## config.mk

```make
export PLATFORM = ihp-sg13g2
export DESIGN_NAME = pifo_calendar_ctrl
export DESIGN_NICKNAME = d
export VERILOG_FILES = /design/src/rtl/pifo_pkg.sv /design/src/rtl/pifo_deq_reg.sv /design/src/rtl/pifo_calendar_ctrl.sv
export SDC_FILE = /design/constraint.sdc
export NUM_CORES = 1
export LEC_CHECK = 0
export BUFFER_PORTS_ARGS = -buffer_cell sg13g2_buf_2
export CAP_MARGIN = 20
export CORE_MARGIN = 20
export CORE_UTILIZATION = 49
export DETAILED_ROUTE_END_ITERATION = 6
export PLACE_DENSITY = 0.81
export SYNTH_ARGS = -nofsm -noshare
export SYNTH_HDL_FRONTEND = slang
export SYNTH_SLANG_ARGS = --single-unit
```

## constraint.sdc

```tcl
create_clock -name clk -period 1.5 [get_ports clk]
set_input_delay 0.075 -clock clk [delete_from_list [all_inputs] [get_ports clk]]
set_output_delay 0.075 -clock clk [all_outputs]
set_load 0.02 [all_outputs]
```

## src/rtl/pifo_pkg.sv

```systemverilog
// Shared definitions for the calendar PIFO: element layout, field positions and helpers.
package pifo_pkg;

  localparam int unsigned VALID_BIT = 31;
  localparam int unsigned OVF_BIT   = 30;
  localparam int unsigned RANK_MSB  = 29;
  localparam int unsigned RANK_LSB  = 12;
  localparam int unsigned ADDR_MSB  = 11;
  localparam int unsigned ADDR_LSB  = 0;

  localparam int unsigned ELEM_W = VALID_BIT + 1;
  localparam int unsigned RANK_W = RANK_MSB - RANK_LSB + 1;
  localparam int unsigned ADDR_W = ADDR_MSB - ADDR_LSB + 1;

  typedef struct packed {
    logic              valid;
    logic              ovf;
    logic [RANK_W-1:0] rank;
    logic [ADDR_W-1:0] addr;
  } pifo_elem_t;

  function automatic pifo_elem_t make_element(
    input logic              valid,
    input logic              ovf,
    input logic [RANK_W-1:0] rank,
    input logic [ADDR_W-1:0] addr
  );
    pifo_elem_t e;
    e.valid = valid;
    e.ovf   = ovf;
    e.rank  = rank;
    e.addr  = addr;
    return e;
  endfunction

  function automatic logic [RANK_W-1:0] get_rank(input logic [ELEM_W-1:0] e);
    return e[RANK_MSB:RANK_LSB];
  endfunction

endpackage

```

## src/rtl/pifo_deq_reg.sv

```systemverilog
// Registered dequeue output with valid/ready hold; loads a new element whenever the array pops.
module pifo_deq_reg
  import pifo_pkg::*;
(
  input  logic       clk,
  input  logic       rstn,
  input  logic       load,
  input  pifo_elem_t load_elem,
  input  logic       m_ready,
  output logic       m_valid,
  output pifo_elem_t m_elem,
  output logic       can_load_c
);

  pifo_elem_t out_q, out_d;
  logic       out_valid_q, out_valid_d;

  // A pop overrides the consume; element stays put while valid and not ready.
  always_comb begin
    out_d       = out_q;
    out_valid_d = out_valid_q;
    if (load) begin
      out_d       = load_elem;
      out_valid_d = 1'b1;
    end else if (out_valid_q && m_ready) begin
      out_valid_d = 1'b0;
    end
  end

  always_ff @(posedge clk) begin
    if (!rstn) begin
      out_q       <= '0;
      out_valid_q <= 1'b0;
    end else begin
      out_q       <= out_d;
      out_valid_q <= out_valid_d;
    end
  end

  assign m_valid    = out_valid_q;
  assign m_elem     = out_q;
  assign can_load_c = !out_valid_q || m_ready;

endmodule

```

## src/rtl/pifo_calendar_ctrl.sv

```systemverilog
// Front-end controller for the calendar PIFO atom array: stages enqueues with their wrap bit,
// drives shared insert/pop controls and pulls the head element into the dequeue port.
module pifo_calendar_ctrl
  import pifo_pkg::*;
#(
  parameter int unsigned DEPTH         = 16,
  parameter int unsigned ELEMENT_WIDTH = 32,
  parameter int unsigned RANK_WIDTH    = 18,
  parameter int unsigned ADDR_WIDTH    = 12,
  parameter int unsigned CNT_WIDTH     = 5
) (
  input  logic                     clk,
  input  logic                     rstn,
  input  logic                     s_enq_valid,
  output logic                     s_enq_ready,
  input  logic [RANK_WIDTH-1:0]    s_enq_rank,
  input  logic [ADDR_WIDTH-1:0]    s_enq_addr,
  output logic                     m_deq_valid,
  input  logic                     m_deq_ready,
  output logic [ELEMENT_WIDTH-1:0] m_deq_element,
  output logic [ELEMENT_WIDTH-1:0] out_pifo_input,
  output logic                     out_ctl_insert,
  output logic                     out_ctl_pop,
  output logic                     out_global_overflow_bit,
  input  logic [ELEMENT_WIDTH-1:0] in_pifo_head,
  output logic [CNT_WIDTH-1:0]     out_count
);

  pifo_elem_t            stage_q, stage_d;
  logic                  stage_valid_q, stage_valid_d;
  logic [CNT_WIDTH-1:0]  arr_count_q, arr_count_d;
  logic                  global_ovf_q, global_ovf_d;
  logic [RANK_WIDTH-1:0] last_rank_q, last_rank_d;

  logic [CNT_WIDTH-1:0]  occupancy_c;
  logic [ELEM_W-1:0]     head_c;
  logic                  enq_accept_c;
  logic                  enq_ovf_c;
  logic                  pop_c;
  logic                  deq_can_load_c;
  pifo_elem_t            deq_elem;

  assign head_c       = ELEM_W'(in_pifo_head);
  assign occupancy_c  = arr_count_q + CNT_WIDTH'(stage_valid_q);
  assign s_enq_ready  = occupancy_c < CNT_WIDTH'(DEPTH);
  assign enq_accept_c = s_enq_valid && s_enq_ready;
  // A rank below the last dequeued one has wrapped into the next calendar epoch.
  assign enq_ovf_c    = (s_enq_rank < last_rank_q) ? ~global_ovf_q : global_ovf_q;
  assign pop_c        = (arr_count_q != '0) && deq_can_load_c;

  always_comb begin
    stage_d       = '0;
    stage_valid_d = 1'b0;
    arr_count_d   = arr_count_q;
    global_ovf_d  = global_ovf_q;
    last_rank_d   = last_rank_q;

    if (enq_accept_c) begin
      stage_valid_d = 1'b1;
      stage_d       = make_element(1'b1, enq_ovf_c, RANK_W'(s_enq_rank), ADDR_W'(s_enq_addr));
    end

    if (pop_c) begin
      global_ovf_d = head_c[OVF_BIT];
      last_rank_d  = RANK_WIDTH'(get_rank(head_c));
    end

    // Staged element always inserts; simultaneous insert and pop cancel out.
    case ({stage_valid_q, pop_c})
      2'b10:   arr_count_d = arr_count_q + CNT_WIDTH'(1);
      2'b01:   arr_count_d = arr_count_q - CNT_WIDTH'(1);
      default: arr_count_d = arr_count_q;
    endcase
  end

  always_ff @(posedge clk) begin
    if (!rstn) begin
      stage_q       <= '0;
      stage_valid_q <= 1'b0;
      arr_count_q   <= '0;
      global_ovf_q  <= 1'b0;
      last_rank_q   <= '0;
    end else begin
      stage_q       <= stage_d;
      stage_valid_q <= stage_valid_d;
      arr_count_q   <= arr_count_d;
      global_ovf_q  <= global_ovf_d;
      last_rank_q   <= last_rank_d;
    end
  end

  pifo_deq_reg u_deq_reg (
    .clk        (clk),
    .rstn       (rstn),
    .load       (pop_c),
    .load_elem  (pifo_elem_t'(head_c)),
    .m_ready    (m_deq_ready),
    .m_valid    (m_deq_valid),
    .m_elem     (deq_elem),
    .can_load_c (deq_can_load_c)
  );

  assign m_deq_element           = ELEMENT_WIDTH'(deq_elem);
  assign out_pifo_input          = ELEMENT_WIDTH'(stage_q);
  assign out_ctl_insert          = stage_valid_q;
  assign out_ctl_pop             = pop_c;
  assign out_global_overflow_bit = global_ovf_q;
  assign out_count               = occupancy_c;

  // A non-empty array must present a valid head element.
  a_head_valid: assert property (@(posedge clk) disable iff (!rstn)
    (arr_count_q != '0) |-> in_pifo_head[VALID_BIT]);

endmodule

```

== Word-level counts from Yosys, hierarchy flattened ==
Cells that the tools add are included.

* Bits in registers: 71
* Bits of input ports: 66
* Output and inout bits: 74
* Logic and storage cells: 34

* Bitwise logic cells: 1
* Equality and inequality tests: 2
* $add $sub $neg: 3
* Magnitude comparators: 2
* Multiplexer cells: 6
* Reduce and logical (&&, ||, !) cells: 9

{| class="wikitable"
|+ Operators by type and width
! operator !! number
|-
| 2-to-1 mux 32 bit || 1
|-
| less-than comparator 18 bit || 1
|-
| one-hot mux 5 bit (2 select lines) || 1
|-
| adder 5 x 1 -> 5 bit || 1
|-
| adder 5 x 1 -> 5 bit, second input constant || 1
|-
| less-than comparator 5 bit, second input constant || 1
|-
| nonzero test 5 bit || 1
|-
| subtractor 5 x 1 -> 5 bit, second input constant || 1
|-
| 2-to-1 mux 1 bit || 4
|-
| nonzero test 2 bit || 2
|-
| logical AND 1 bit || 3
|-
| == test 2 x 1 -> 1 bit, second input constant || 1
|-
| == test 2 bit, second input constant || 1
|-
| AND reduction 2 bit || 1
|-
| logical NOT 1 bit || 1
|-
| logical OR 1 bit || 1
|-
| inverter 1 bit || 1
|}

== Logic depth before layout (Yosys ltp) ==
Gate-level depths: netlist of the first run.

* Depth after elaboration: 5
* Depth in mapped cells: 9
* Depth with buffers taken out: 7

== Modules after synthesis ==
From an unflattened synthesis of the first run, not the netlist that was laid out.

* Cell total of the unflattened synthesis: 389
* Area, all modules: 7595.0 µm²

{| class="wikitable"
|+ Modules (own cells, without submodules)
! module !! instances !! cells an instance !! area each (µm²)
|-
| pifo_calendar_ctrl || 1 || 245 || 4775.4
|-
| pifo_deq_reg || 1 || 144 || 2819.6
|}

== Least setup slack after synthesis of the first run ==
No wires, ideal clock.

* Kind: reg-to-reg
* Start: register arr_count_q[0]
* End: register stage_q, in the netlist out_pifo_input[30]
* Path slack: 0.151 ns
* Required time: 1.380 ns
* Setup time: 0.120 ns
* Cell stages (with the launch flop): 10
* Clock period less this slack: 1.349 ns
* Data arrival time: 1.229 ns
* Path buffers: 2
* Path through: dfrbpq_1 -> and2_1 -> buf_2 -> nand4_1 -> xor2_1 -> and3_1 -> buf_8 -> nand2_1 -> a21oi_1 -> nand2b_1

* Cells in the longest elaborated chain, start to end: 4

{| class="wikitable"
|+ RTL lines
! item !! line !! RTL
|-
| from (decl) || pifo_calendar_ctrl.sv:31 || <nowiki>logic [CNT_WIDTH-1:0] arr_count_q, arr_count_d;</nowiki>
|-
| from (signal assigned) || pifo_calendar_ctrl.sv:86 || <nowiki>arr_count_q <= arr_count_d;</nowiki>
|-
| adder 5 x 1 -> 5 bit || pifo_calendar_ctrl.sv:44 || <nowiki>assign occupancy_c = arr_count_q + CNT_WIDTH'(stage_valid_q);</nowiki>
|-
| less-than comparator 5 bit || pifo_calendar_ctrl.sv:45 || <nowiki>assign s_enq_ready = occupancy_c < CNT_WIDTH'(DEPTH);</nowiki>
|-
| named net s_enq_ready || pifo_calendar_ctrl.sv:15 || <nowiki>output logic s_enq_ready,</nowiki>
|-
| logical AND 1 bit || pifo_calendar_ctrl.sv:46 || <nowiki>assign enq_accept_c = s_enq_valid && s_enq_ready;</nowiki>
|-
| AND reduction 2 bit (no line) || - ||
|-
| to (signal assigned) || pifo_calendar_ctrl.sv:84 || <nowiki>stage_q <= stage_d;</nowiki>
|-
| to (decl) || pifo_calendar_ctrl.sv:29 || <nowiki>pifo_elem_t stage_q, stage_d;</nowiki>
|}

The timed path passes the listed nets, and every way through them passes these cells.
A chain may end at the register's enable or synchronous reset.

== Worst setup path after layout of the first run ==
* Start: register arr_count_q[1]
* End: register stage_q, in the netlist out_pifo_input[4]

* Cells in the longest elaborated chain, start to end: 4

{| class="wikitable"
|+ RTL lines
! item !! line
|-
| adder 5 x 1 -> 5 bit || pifo_calendar_ctrl.sv:44
|-
| less-than comparator 5 bit || pifo_calendar_ctrl.sv:45
|-
| logical AND 1 bit || pifo_calendar_ctrl.sv:46
|-
| AND reduction 2 bit (no line) || -
|}

Every way passes these cells.

==> impl_metrics.csv, run 1 <==
group,metric,value,unit
cts,insertion_delay,0.33,ns
setup_path,slowest_stage,"dfrbpq_1",
die,ioPinCount,140,
final_layout,syn_to_final_growth,56.85,%
final_layout,nets,688,
drt,via_per_inst,5.060,
job,maxCapViolCount,0,
sta,final-max-slew-violation-count,0,
drt,wirelength,15.94,mm
drt,first_iter_violations,144,
cts,cts_buffers,17,
drt,first_pass_iters,4,
power_and_ir_drop,leakage,202.2,nW
setup_path,max_stage_delay,0.25,ns
setup_path,cp.arrival,1.63,ns
place,port_buffers,139,
setup_path,critical_path_class,"register to register",
die,initial_utilization,51.92,%
die,core_region_area,10970,um^2
die,die_h,147.8,um
place,place.gp.congestion,0.5713,
final_layout,drive_gt1_share,26.19,%
yosys,yosysUniqueCellTypes,27,
final_layout,post-route-util,81.43,%
sta,skew,0.003687,ns
status,status,"complete, but fails checks",
place,dp_hpwl,10.84,mm
global_routing,grt_pass1_vias,3215,
sta,fmax,705.3,MHz
die,rows,27,
yosys,synth_mux_area_share,0,%
yosys,synth_warnings,1,
sta,rsz0062_at_grt,"false",
sta,finalHoldViolCount,0,
yosys,netlist_area,5697,um^2
setup_path,critPathBufInv,2,
yosys,synthSimpleGateAreaFrac,23.41,%
die,taps,0,
cts,clkTransAtPathRegs,0.03,ns
power_and_ir_drop,p_per_area,731.4,nW/um^2
sta,slew_headroom,92.62,%
cts,cts_tree,"done",
setup_path,cp.required,1.71,ns
sta,worst_pin_slew,0.1852,ns
sta,setup_violations,0,
yosys,yosys.area_share.xor_xnor,2.548,%
setup_path,start_kind,"register",
die,dieArea,21850,um^2
sta,finalCritPeriodShare,94.52,%
setup_path,crit_chain,"and2_2 -> nand4_1 -> xor2_1 -> and3_2 -> buf_2 -> buf_1 -> and2_1",
yosys,synth-compound-area-share,8.948,%
setup_path,cp_top_family,"simple AND/OR/NAND/NOR gates",
global_routing,grt_usage,10.04,%
drt,ant_nets,0,
yosys,synth-seq-cells,70,
final_layout,insertedDiodeCount,0,
yosys,synth_area_leaders,"dfrbpq_1 60%, nand2_1 9.0%, a21oi_1 6.4%",
global_routing,grt_pass1_wl,23.44,mm
yosys,synth.top_cell.area_share,60.19,%
drt,vias,3188,
die,die_w,147.8,um
final_layout,layout_commonest_cell,"buf_2",
global_routing,grt_max_degree,17,
sta,fin_crit,1.418,ns
cts,cts_sinks,70,
yosys,avgSynthCellArea,17.58,um^2
power_and_ir_drop,ir_drop,7990,uV
sta,drv_fanout,1,
yosys,ys_seq_area_share,60.19,%
setup_path,cp_max_fo,6,
global_routing,antenna_found_initial,0,
cts,clock-root-buffer,"buf_4",
final_layout,final_cell_mix,"143 x buf_2, 71 x nand2_1, 70 x tiehi",
sta,tns,0,ns
yosys,synth_top_cell_by_area,"dfrbpq_1",
cts,htreeDepth,4,
drt,drc,0,
yosys,synth_comb_area_leader,"simple AND/OR/NAND/NOR gates",
cts,clk_path_buf_depth,2,
setup_path,worst_setup_path_end_kind,"register",
yosys,synthCells,324,
global_routing,grt-ovfl-total,0,
drt,wl_per_cell,25.30,um
status,violations,"max-fanout violations",
min_path,hold_class,"input pin to register",
==> layout make-up <==
| type | count | area [um^2] |
|---|---|---|
| Clock buffer | 17 | 391.9 |
| Multi-Input combinational cell | 223 | 1990 |
| Inverter | 12 | 65.32 |
| Timing Repair Buffer | 228 | 2495 |
| Sequential cell | 70 | 3431 |
| Clock inverter | 10 | 54.43 |
| Fill cell | 426 | 2038 |
| Tie cell | 70 | 508.0 |
==> cells in the mapped netlist (all sizes together) <==
cell type   n
xor2        3
nor2        8
o21ai       9
inv        12
a22oi       2
nor2b      13
or4         1
nand3       5
xnor2       7
or2         2
a221oi      3
and2       33
nand2b     16
nor4        2
nand3b      1
dfrbpq     70
nor3        2
a21oi      40
nand4       4
and3        1
buf        18
tiehi       1
nand2      71
==> worst reg2reg max path: stages (launching register included) <==
cell,delay [ns]
dfrbpq_1,0.25
and2_2,0.17
nand4_1,0.14
xor2_1,0.15
and3_2,0.20
buf_2,0.12
buf_1,0.15
and2_1,0.12
==> layer usage <==
layer,up-vias,global-route usage [%],routed length [um]
Metal1,1637,-,-
Metal3,110,12.93,6145
Metal2,1437,28.15,8863
Metal4,4,1.176,898
Metal5,-,0,32
==> final timing paths <==
path	slack, ns	start	to	cells past startpoint
hold / removal	0.08	m_deq_ready	u_deq_reg.m_valid$_SDFFE_PN0P_	5
setup / recovery	0.08	arr_count_q[1]$_SDFFE_PN0P_	out_pifo_input[4]$_SDFF_PN0_	7
setup reg to reg	0.08	arr_count_q[1]$_SDFFE_PN0P_	out_pifo_input[4]$_SDFF_PN0_	7
hold reg to reg	0.30	u_deq_reg.m_elem[10]$_SDFFE_PN0P_	u_deq_reg.m_elem[10]$_SDFFE_PN0P_	2
==> through the flow <==
stage          power, mW  area (um^2)  cells  hold slack, ns  setup WS (ns)
2_1_floorplan      4.388         6198    393          0.1615         0.1512
3_3_place_gp       4.994         7423    537          0.2257         0.1376
3_5_place_dp       5.052         7423    537          0.2262        0.04793
4_1_cts            6.511         8914    628         0.04647        0.03616
5_1_grt            6.861         8936    630         0.07830       0.003174
6_report           6.535         8936    630         0.07865        0.08215
==> flip-flops by register name, indices dropped and copies added, names as in the netlist <==
signal and cells:
arr_count_q 5, out_pifo_input 32, u_deq_reg.m_valid 1, u_deq_reg.m_elem 32
==> what timing repair did <==
item | in CTS | in global routing
setup buffers | 0 | 2
hold endpoints to repair | 66 | 0
resized for setup | 0 | 5
setup endpoints to repair | 0 | 22
hold buffers | 64 | 0
==> report_power, final <==
| group | internal [mW] | switching [mW] |
|---|---|---|
| clock | 0.822 | 0.530 |
| combinational | 0.806 | 1.12 |
| sequential | 3.05 | 0.202 |
==> kinds of logic after synthesis <==
| family | after synthesis |
|---|---|
| xor gates and xnor gates | 10 |
| AOI/OAI and AO/OA | 54 |
| buffers and inverters | 30 |
| DFF | 70 |
| other | 1 |
| and+or+nand+nor | 159 |
(Power assumes the default switching activity.)
==> run 2, diff against run 1 <==
Settings changed: ABC_AREA from default to 1, CORE_UTILIZATION 49 to 50, PLACE_DENSITY 0.81 to 0.82.
==> impl_metrics.csv, run 2 <==
group,metric,value,unit
drt,wl_metal2,8.863,mm
min_path,hold_class,"input pin to register",
drt,vias,3164,
die,die_w,148.4,um
global_routing,antenna_found_initial,0,
place,place.gp.congestion,0.5446,
die,rows,27,
power_and_ir_drop,p_total,7.305,mW
sta,rsz0062_at_grt,"false",
final_layout,layout_commonest_cell,"buf_2",
setup_path,critical_path_class,"register to register",
global_routing,grt-ovfl-total,0,
sta,skew,0.006150,ns
die,core_region_area,11020,um^2
global_routing,grt_pass1_vias,3137,
cts,cts_setup_buffers,0,
yosys,synth_mux_area_share,0,%
yosys,avgSynthCellArea,16.83,um^2
sta,fmax,739.2,MHz
setup_path,cp.arrival,1.55,ns
yosys,ys_seq_area_share,58.39,%
die,ioPinCount,140,
cts,cts_buffers,17,
drt,wl_per_cell,23.46,um
final_layout,fin_area,9119,um^2
final_layout,post-route-util,82.73,%
yosys,netlist_top_cells_count,"70 x dfrbpq_1, 55 x inv_1, 42 x a21oi_1",
sta,finalHoldViolCount,0,
yosys,synth-seq-cells,70,
sta,finalCritPeriodShare,90.19,%
setup_path,worst_setup_path_end_kind,"register",
yosys,ys.flop_type,"dfrbpq_1",
cts,clock-root-buffer,"buf_4",
yosys,synth.most_common_cell,"dfrbpq_1",
sta,final-max-slew-violation-count,0,
die,die_h,148.4,um
setup_path,start_kind,"register",
yosys,yosysUniqueCellTypes,26,
setup_path,cp_max_fo,6,
final_layout,nFillCells,404,
drt,top_layer,"Metal4",
global_routing,grt_usage,9.415,%
yosys,synthSimpleGateAreaFrac,16.41,%
place,dp_hpwl,10.89,mm
final_layout,final_cell_mix,"141 x buf_2, 70 x dfrbpq_1, 70 x tiehi",
global_routing,grt_pass1_wl,22.43,mm
die,initial_utilization,53.28,%
place,port_buffers,139,
yosys,synth_comb_area_leader,"simple AND/OR/NAND/NOR gates",
yosys,synth-compound-area-share,14.30,%
cts,cts_sinks,70,
die,taps,0,
yosys,netlist_area,5873,um^2
drt,via_per_inst,4.831,
sta,drv_fanout,1,
yosys,yosys.area_share.xor_xnor,1.977,%
sta,tns,0,ns
status,violations,"max-fanout violations",
cts,cts_resized,0,
final_layout,drive_gt1_share,30.23,%
yosys,synth_warnings,1,
drt,drc,0,
power_and_ir_drop,leakage,201.3,nW
yosys,synth_area_leaders,"dfrbpq_1 58%, a21oi_1 6.5%, o21ai_1 5.7%",
die,dieArea,22020,um^2
sta,slew_headroom,92.55,%
drt,ant_nets,0,
final_layout,syn_to_final_growth,55.27,%
cts,insertion_delay,0.33,ns
yosys,synthCells,349,
cts,htreeDepth,4,
drt,metal4WireLength,513,um
power_and_ir_drop,ir_drop,9556,uV
setup_path,cp.required,1.70,ns
place,post_dp_cell_area,7628,um^2
sta,fin_crit,1.353,ns
global_routing,grt_max_degree,17,
drt,wirelength,15.37,mm
cts,clk_path_buf_depth,2,
sta,worst_pin_slew,0.1869,ns
drt,wl_metal3,5.991,mm
yosys,synth.top_cell.area_share,58.39,%
final_layout,nets,713,
sta,setup_violations,0,
cts,cts_tree,"done",
final_layout,insertedDiodeCount,0,
job,maxCapViolCount,0,
power_and_ir_drop,p_per_area,801.1,nW/um^2
cts,clkTransAtPathRegs,0.03,ns
drt,first_iter_violations,164,
status,status,"complete, but fails checks",
yosys,synth_top_cell_by_area,"dfrbpq_1",
drt,first_pass_iters,4,
## run 2: cell count changes after synthesis, moves of 13 or more
| cell | change |
|---|---|
| and2_1 | -33 |
| inv_1 | +43 |
| nand2_1 | -42 |
| nand2b_1 | -13 |
| nor2b_2 | +19 |
| o21ai_1 | +28 |
## run 2: path summary, 6_finish.rpt
path	from	end	slack (ns)	cells after the start
max reg2reg	arr_count_q[0]$_SDFFE_PN0P_	out_pifo_input[2]$_SDFF_PN0_	0.15	9
min	s_enq_valid	out_pifo_input[31]$_SDFF_PN0_	0.06	4
min reg2reg	u_deq_reg.m_elem[2]$_SDFFE_PN0P_	u_deq_reg.m_elem[2]$_SDFFE_PN0P_	0.29	2
max	arr_count_q[0]$_SDFFE_PN0P_	out_pifo_input[2]$_SDFF_PN0_	0.15	9
## run 2: power by group
group          internal, mW  switching [mW]
Clock                 0.822           0.516
Combinational         0.935            1.50
Sequential             3.31           0.224
Total                  5.07            2.24
## run 2: cell families after synthesis
logic type             count (synthesis)
AO/OA/AOI/OAI                         90
XOR/XNOR                               8
buffers and inverters                 76
flip-flops                            70
other                                  1
AND/OR/NAND/NOR                      104
## run 2: area by class of cell
class	count	area, um^2	share of cell area (%)
sequential	70	3429	37.60
timing repair buffer	227	2484	27.24
multi-input combinational	202	1920	21.05
tie	70	508.0	5.571
clock buffer	17	391.9	4.298
inverter	59	332.0	3.641
clock inverter	10	54.43	0.5969
## run 2: stage by stage
| stage | hold WS (ns) | setup slack, ns | instances |
|---|---|---|---|
| final | 0.05530 | 0.1472 | 655 |
| after global placement | 0.2404 | 0.2367 | 564 |
| after floorplan | 0.1738 | 0.1852 | 418 |
| after global routing | 0.05150 | 0.03366 | 655 |
| after detailed placement | 0.2403 | 0.1947 | 564 |
| after CTS | 0.05479 | 0.1684 | 655 |
## run 2: timing repair
item,in CTS,in global routing
hold buffers,64,0
endpoints found under the setup margin,0,0
endpoints found under the hold margin,63,0
## run 2: routing by layer
metal | track usage, % | vias to the layer above
Metal3 | 12.72 | 83
Metal4 | 0.4245 | 0
Metal2 | 26.30 | 1381
Metal1 | - | 1700
Metal5 | 0 | -
## run 2: critical path: stages, from the launching register on
cell and delay (ns):
dfrbpq_1 0.25, nand3_1 0.19, nor2_2 0.11, nand2_2 0.06, xnor2_1 0.11, inv_2 0.04, nand3_1 0.07, buf_2 0.14
buf_1 0.18, nor2b_2 0.08
==> run 3, diff against run 2 <==
Settings changed: CORE_ASPECT_RATIO from default to 1.1.
==> impl_metrics.csv, run 3 (synthesis results as in run 2) <==
group,metric,value,unit
sta,slew_headroom,90.43,%
sta,final-max-slew-violation-count,0,
setup_path,cp_common_cell,"nand3_1",
min_path,hold_start,"s_enq_valid",
setup_path,cp_max_fo,8,
drt,wl_per_cell,25.27,um
cts,htreeDepth,4,
die,die_w,143.3,um
die,die_h,153.7,um
setup_path,crit_chain,"nand3_1 -> nor2_2 -> nand2_2 -> xnor2_1 -> inv_2 -> nand3_1 -> buf_4 -> buf_1 -> nor2b_2",
global_routing,antenna_found_initial,0,
drt,vias,3273,
drt,drc,0,
drt,via_per_inst,5.020,
power_and_ir_drop,p_per_area,814.9,nW/um^2
die,core_region_area,11260,um^2
die,dieArea,22030,um^2
drt,wirelength,16.48,mm
setup_path,r2r-end,"out_pifo_input[11]$_SDFF_PN0_",
cts,cts_buffers,17,
cts,holdBufCountCts,63,
cts,clock-root-buffer,"buf_4",
final_layout,nFillCells,428,
final_layout,insertedDiodeCount,0,
min_path,hold_class,"input pin to register",
sta,rsz0062_at_grt,"false",
min_path,holdPathEnd,"out_pifo_input[31]$_SDFF_PN0_",
final_layout,syn_to_final_growth,54.80,%
setup_path,rr_startpoint,"arr_count_q[0]$_SDFFE_PN0P_",
cts,clkTransAtPathRegs,0.03,ns
sta,finalCritPeriodShare,93.07,%
setup_path,cp.required,1.71,ns
setup_path,ff2ff_path_depth,9,
global_routing,grt_pass1_vias,3358,
setup_path,critical_path_class,"register to register",
setup_path,worst_setup_path_end_kind,"register",
sta,drv_fanout,1,
cts,cts_sinks,70,
drt,first_pass_iters,4,
final_layout,layout_commonest_cell,"buf_2",
cts,cts_tree,"done",
sta,skew,0.002867,ns
cts,insertion_delay,0.34,ns
setup_path,critPathBufInv,3,
job,maxCapViolCount,0,
place,post_dp_cell_area,7617,um^2
die,ioPinCount,140,
status,violations,"max-fanout violations",
global_routing,grt_usage,10.48,%
sta,setup_violations,0,
drt,ant_nets,0,
setup_path,max_stage_delay,0.26,ns
die,taps,0,
power_and_ir_drop,leakage,217.4,nW
setup_path,slowest_stage,"dfrbpq_1",
place,dp_hpwl,10.72,mm
place,place.gp.congestion,0.5762,
place,port_buffers,139,
die,initial_utilization,52.16,%
sta,finalHoldViolCount,0,
global_routing,grt-ovfl-total,0,
status,status,"complete, but fails checks",
global_routing,grt_max_degree,17,
power_and_ir_drop,ir_drop,8435,uV
global_routing,grt_pass1_wl,24.67,mm
final_layout,nets,710,
setup_path,cp_top_family,"simple AND/OR/NAND/NOR gates",
sta,fmax,716.3,MHz
setup_path,start_kind,"register",
sta,fin_crit,1.396,ns
sta,worst_pin_slew,0.2399,ns
drt,first_iter_violations,271,
final_layout,fin_area,9092,um^2
cts,cts_setup_buffers,0,
final_layout,post-route-util,80.74,%
die,rows,29,
cts,clk_path_buf_depth,2,
final_layout,drive_gt1_share,30.21,%
cts,cts_resized,0,
sta,tns,0,ns
setup_path,r2r_slack,0.10,ns
setup_path,cp.arrival,1.61,ns
final_layout,final_cell_mix,"139 x buf_2, 70 x dfrbpq_1, 70 x tiehi",
min_path,hold-path-cell-count,4,
-- run 3: cell count changes in the layout (fill, tap and decap cells not counted), sizes merged --
cell and delta:
dlygate4sd3 -1, buf -2
-- run 3: worst max path at each step --
| stage | start | endpoint | slack [ns] | cells after the start |
|---|---|---|---|---|
| floorplan | out_pifo_input[31]$_SDFF_PN0_ | out_pifo_input[0]$_SDFF_PN0_ | 0.19 | 9 |
| global placement | arr_count_q[0]$_SDFFE_PN0P_ | out_pifo_input[8]$_SDFF_PN0_ | 0.22 | 9 |
| detailed placement | arr_count_q[0]$_SDFFE_PN0P_ | out_pifo_input[9]$_SDFF_PN0_ | 0.15 | 9 |
| CTS | arr_count_q[0]$_SDFFE_PN0P_ | out_pifo_input[2]$_SDFF_PN0_ | 0.13 | 9 |
| global route | arr_count_q[0]$_SDFFE_PN0P_ | out_pifo_input[8]$_SDFF_PN0_ | 0.01 | 9 |
| finish | arr_count_q[0]$_SDFFE_PN0P_ | out_pifo_input[11]$_SDFF_PN0_ | 0.10 | 9 |
-- run 3: metrics by stage --
| step | cells | hold slack, ns | power, mW | setup slack [ns] |
|---|---|---|---|---|
| 2_1_floorplan | 418 | 0.1738 | 4.976 | 0.1852 |
| 3_3_place_gp | 562 | 0.2400 | 5.767 | 0.2173 |
| 3_5_place_dp | 562 | 0.2407 | 5.847 | 0.1517 |
| 4_1_cts | 652 | 0.03018 | 7.323 | 0.1345 |
| 5_1_grt | 652 | 0.02056 | 7.792 | 0.009542 |
| 6_report | 652 | 0.03687 | 7.409 | 0.1039 |
-- run 3: cell type report --
type                            count  area, um^2  area share [%]
Clock buffer                       17       391.9           4.311
Clock inverter                     10       54.43          0.5987
Inverter                           59       332.0           3.652
Multi-Input combinational cell    202        1920           21.11
Sequential cell                    70        3429           37.72
Tie cell                           70       508.0           5.588
Timing Repair Buffer              224        2457           27.02
-- run 3: tightest hold or removal path: cells and delay by family --
kind | cells | cell delay (ns)
buffers and inverters | 3 | 0.22
and+or+nand+nor | 1 | 0.04
-- run 3: per-layer routing --
metal | share of wire (%) | wire, um | track usage [%] | vias up
Metal1 | - | - | - | 1693
Metal2 | 58 | 9520 | 29.48 | 1481
Metal3 | 38 | 6272 | 14.04 | 97
Metal4 | 4.1 | 679 | 0 | 2
Metal5 | 0.0061 | 1 | 0 | -
-- run 3: power breakdown --
group	total, mW	switching, mW	internal [mW]
Combinational	2.50	1.57	0.927
Sequential	3.54	0.235	3.31
Clock	1.37	0.545	0.824
Total	7.41	2.35	5.06
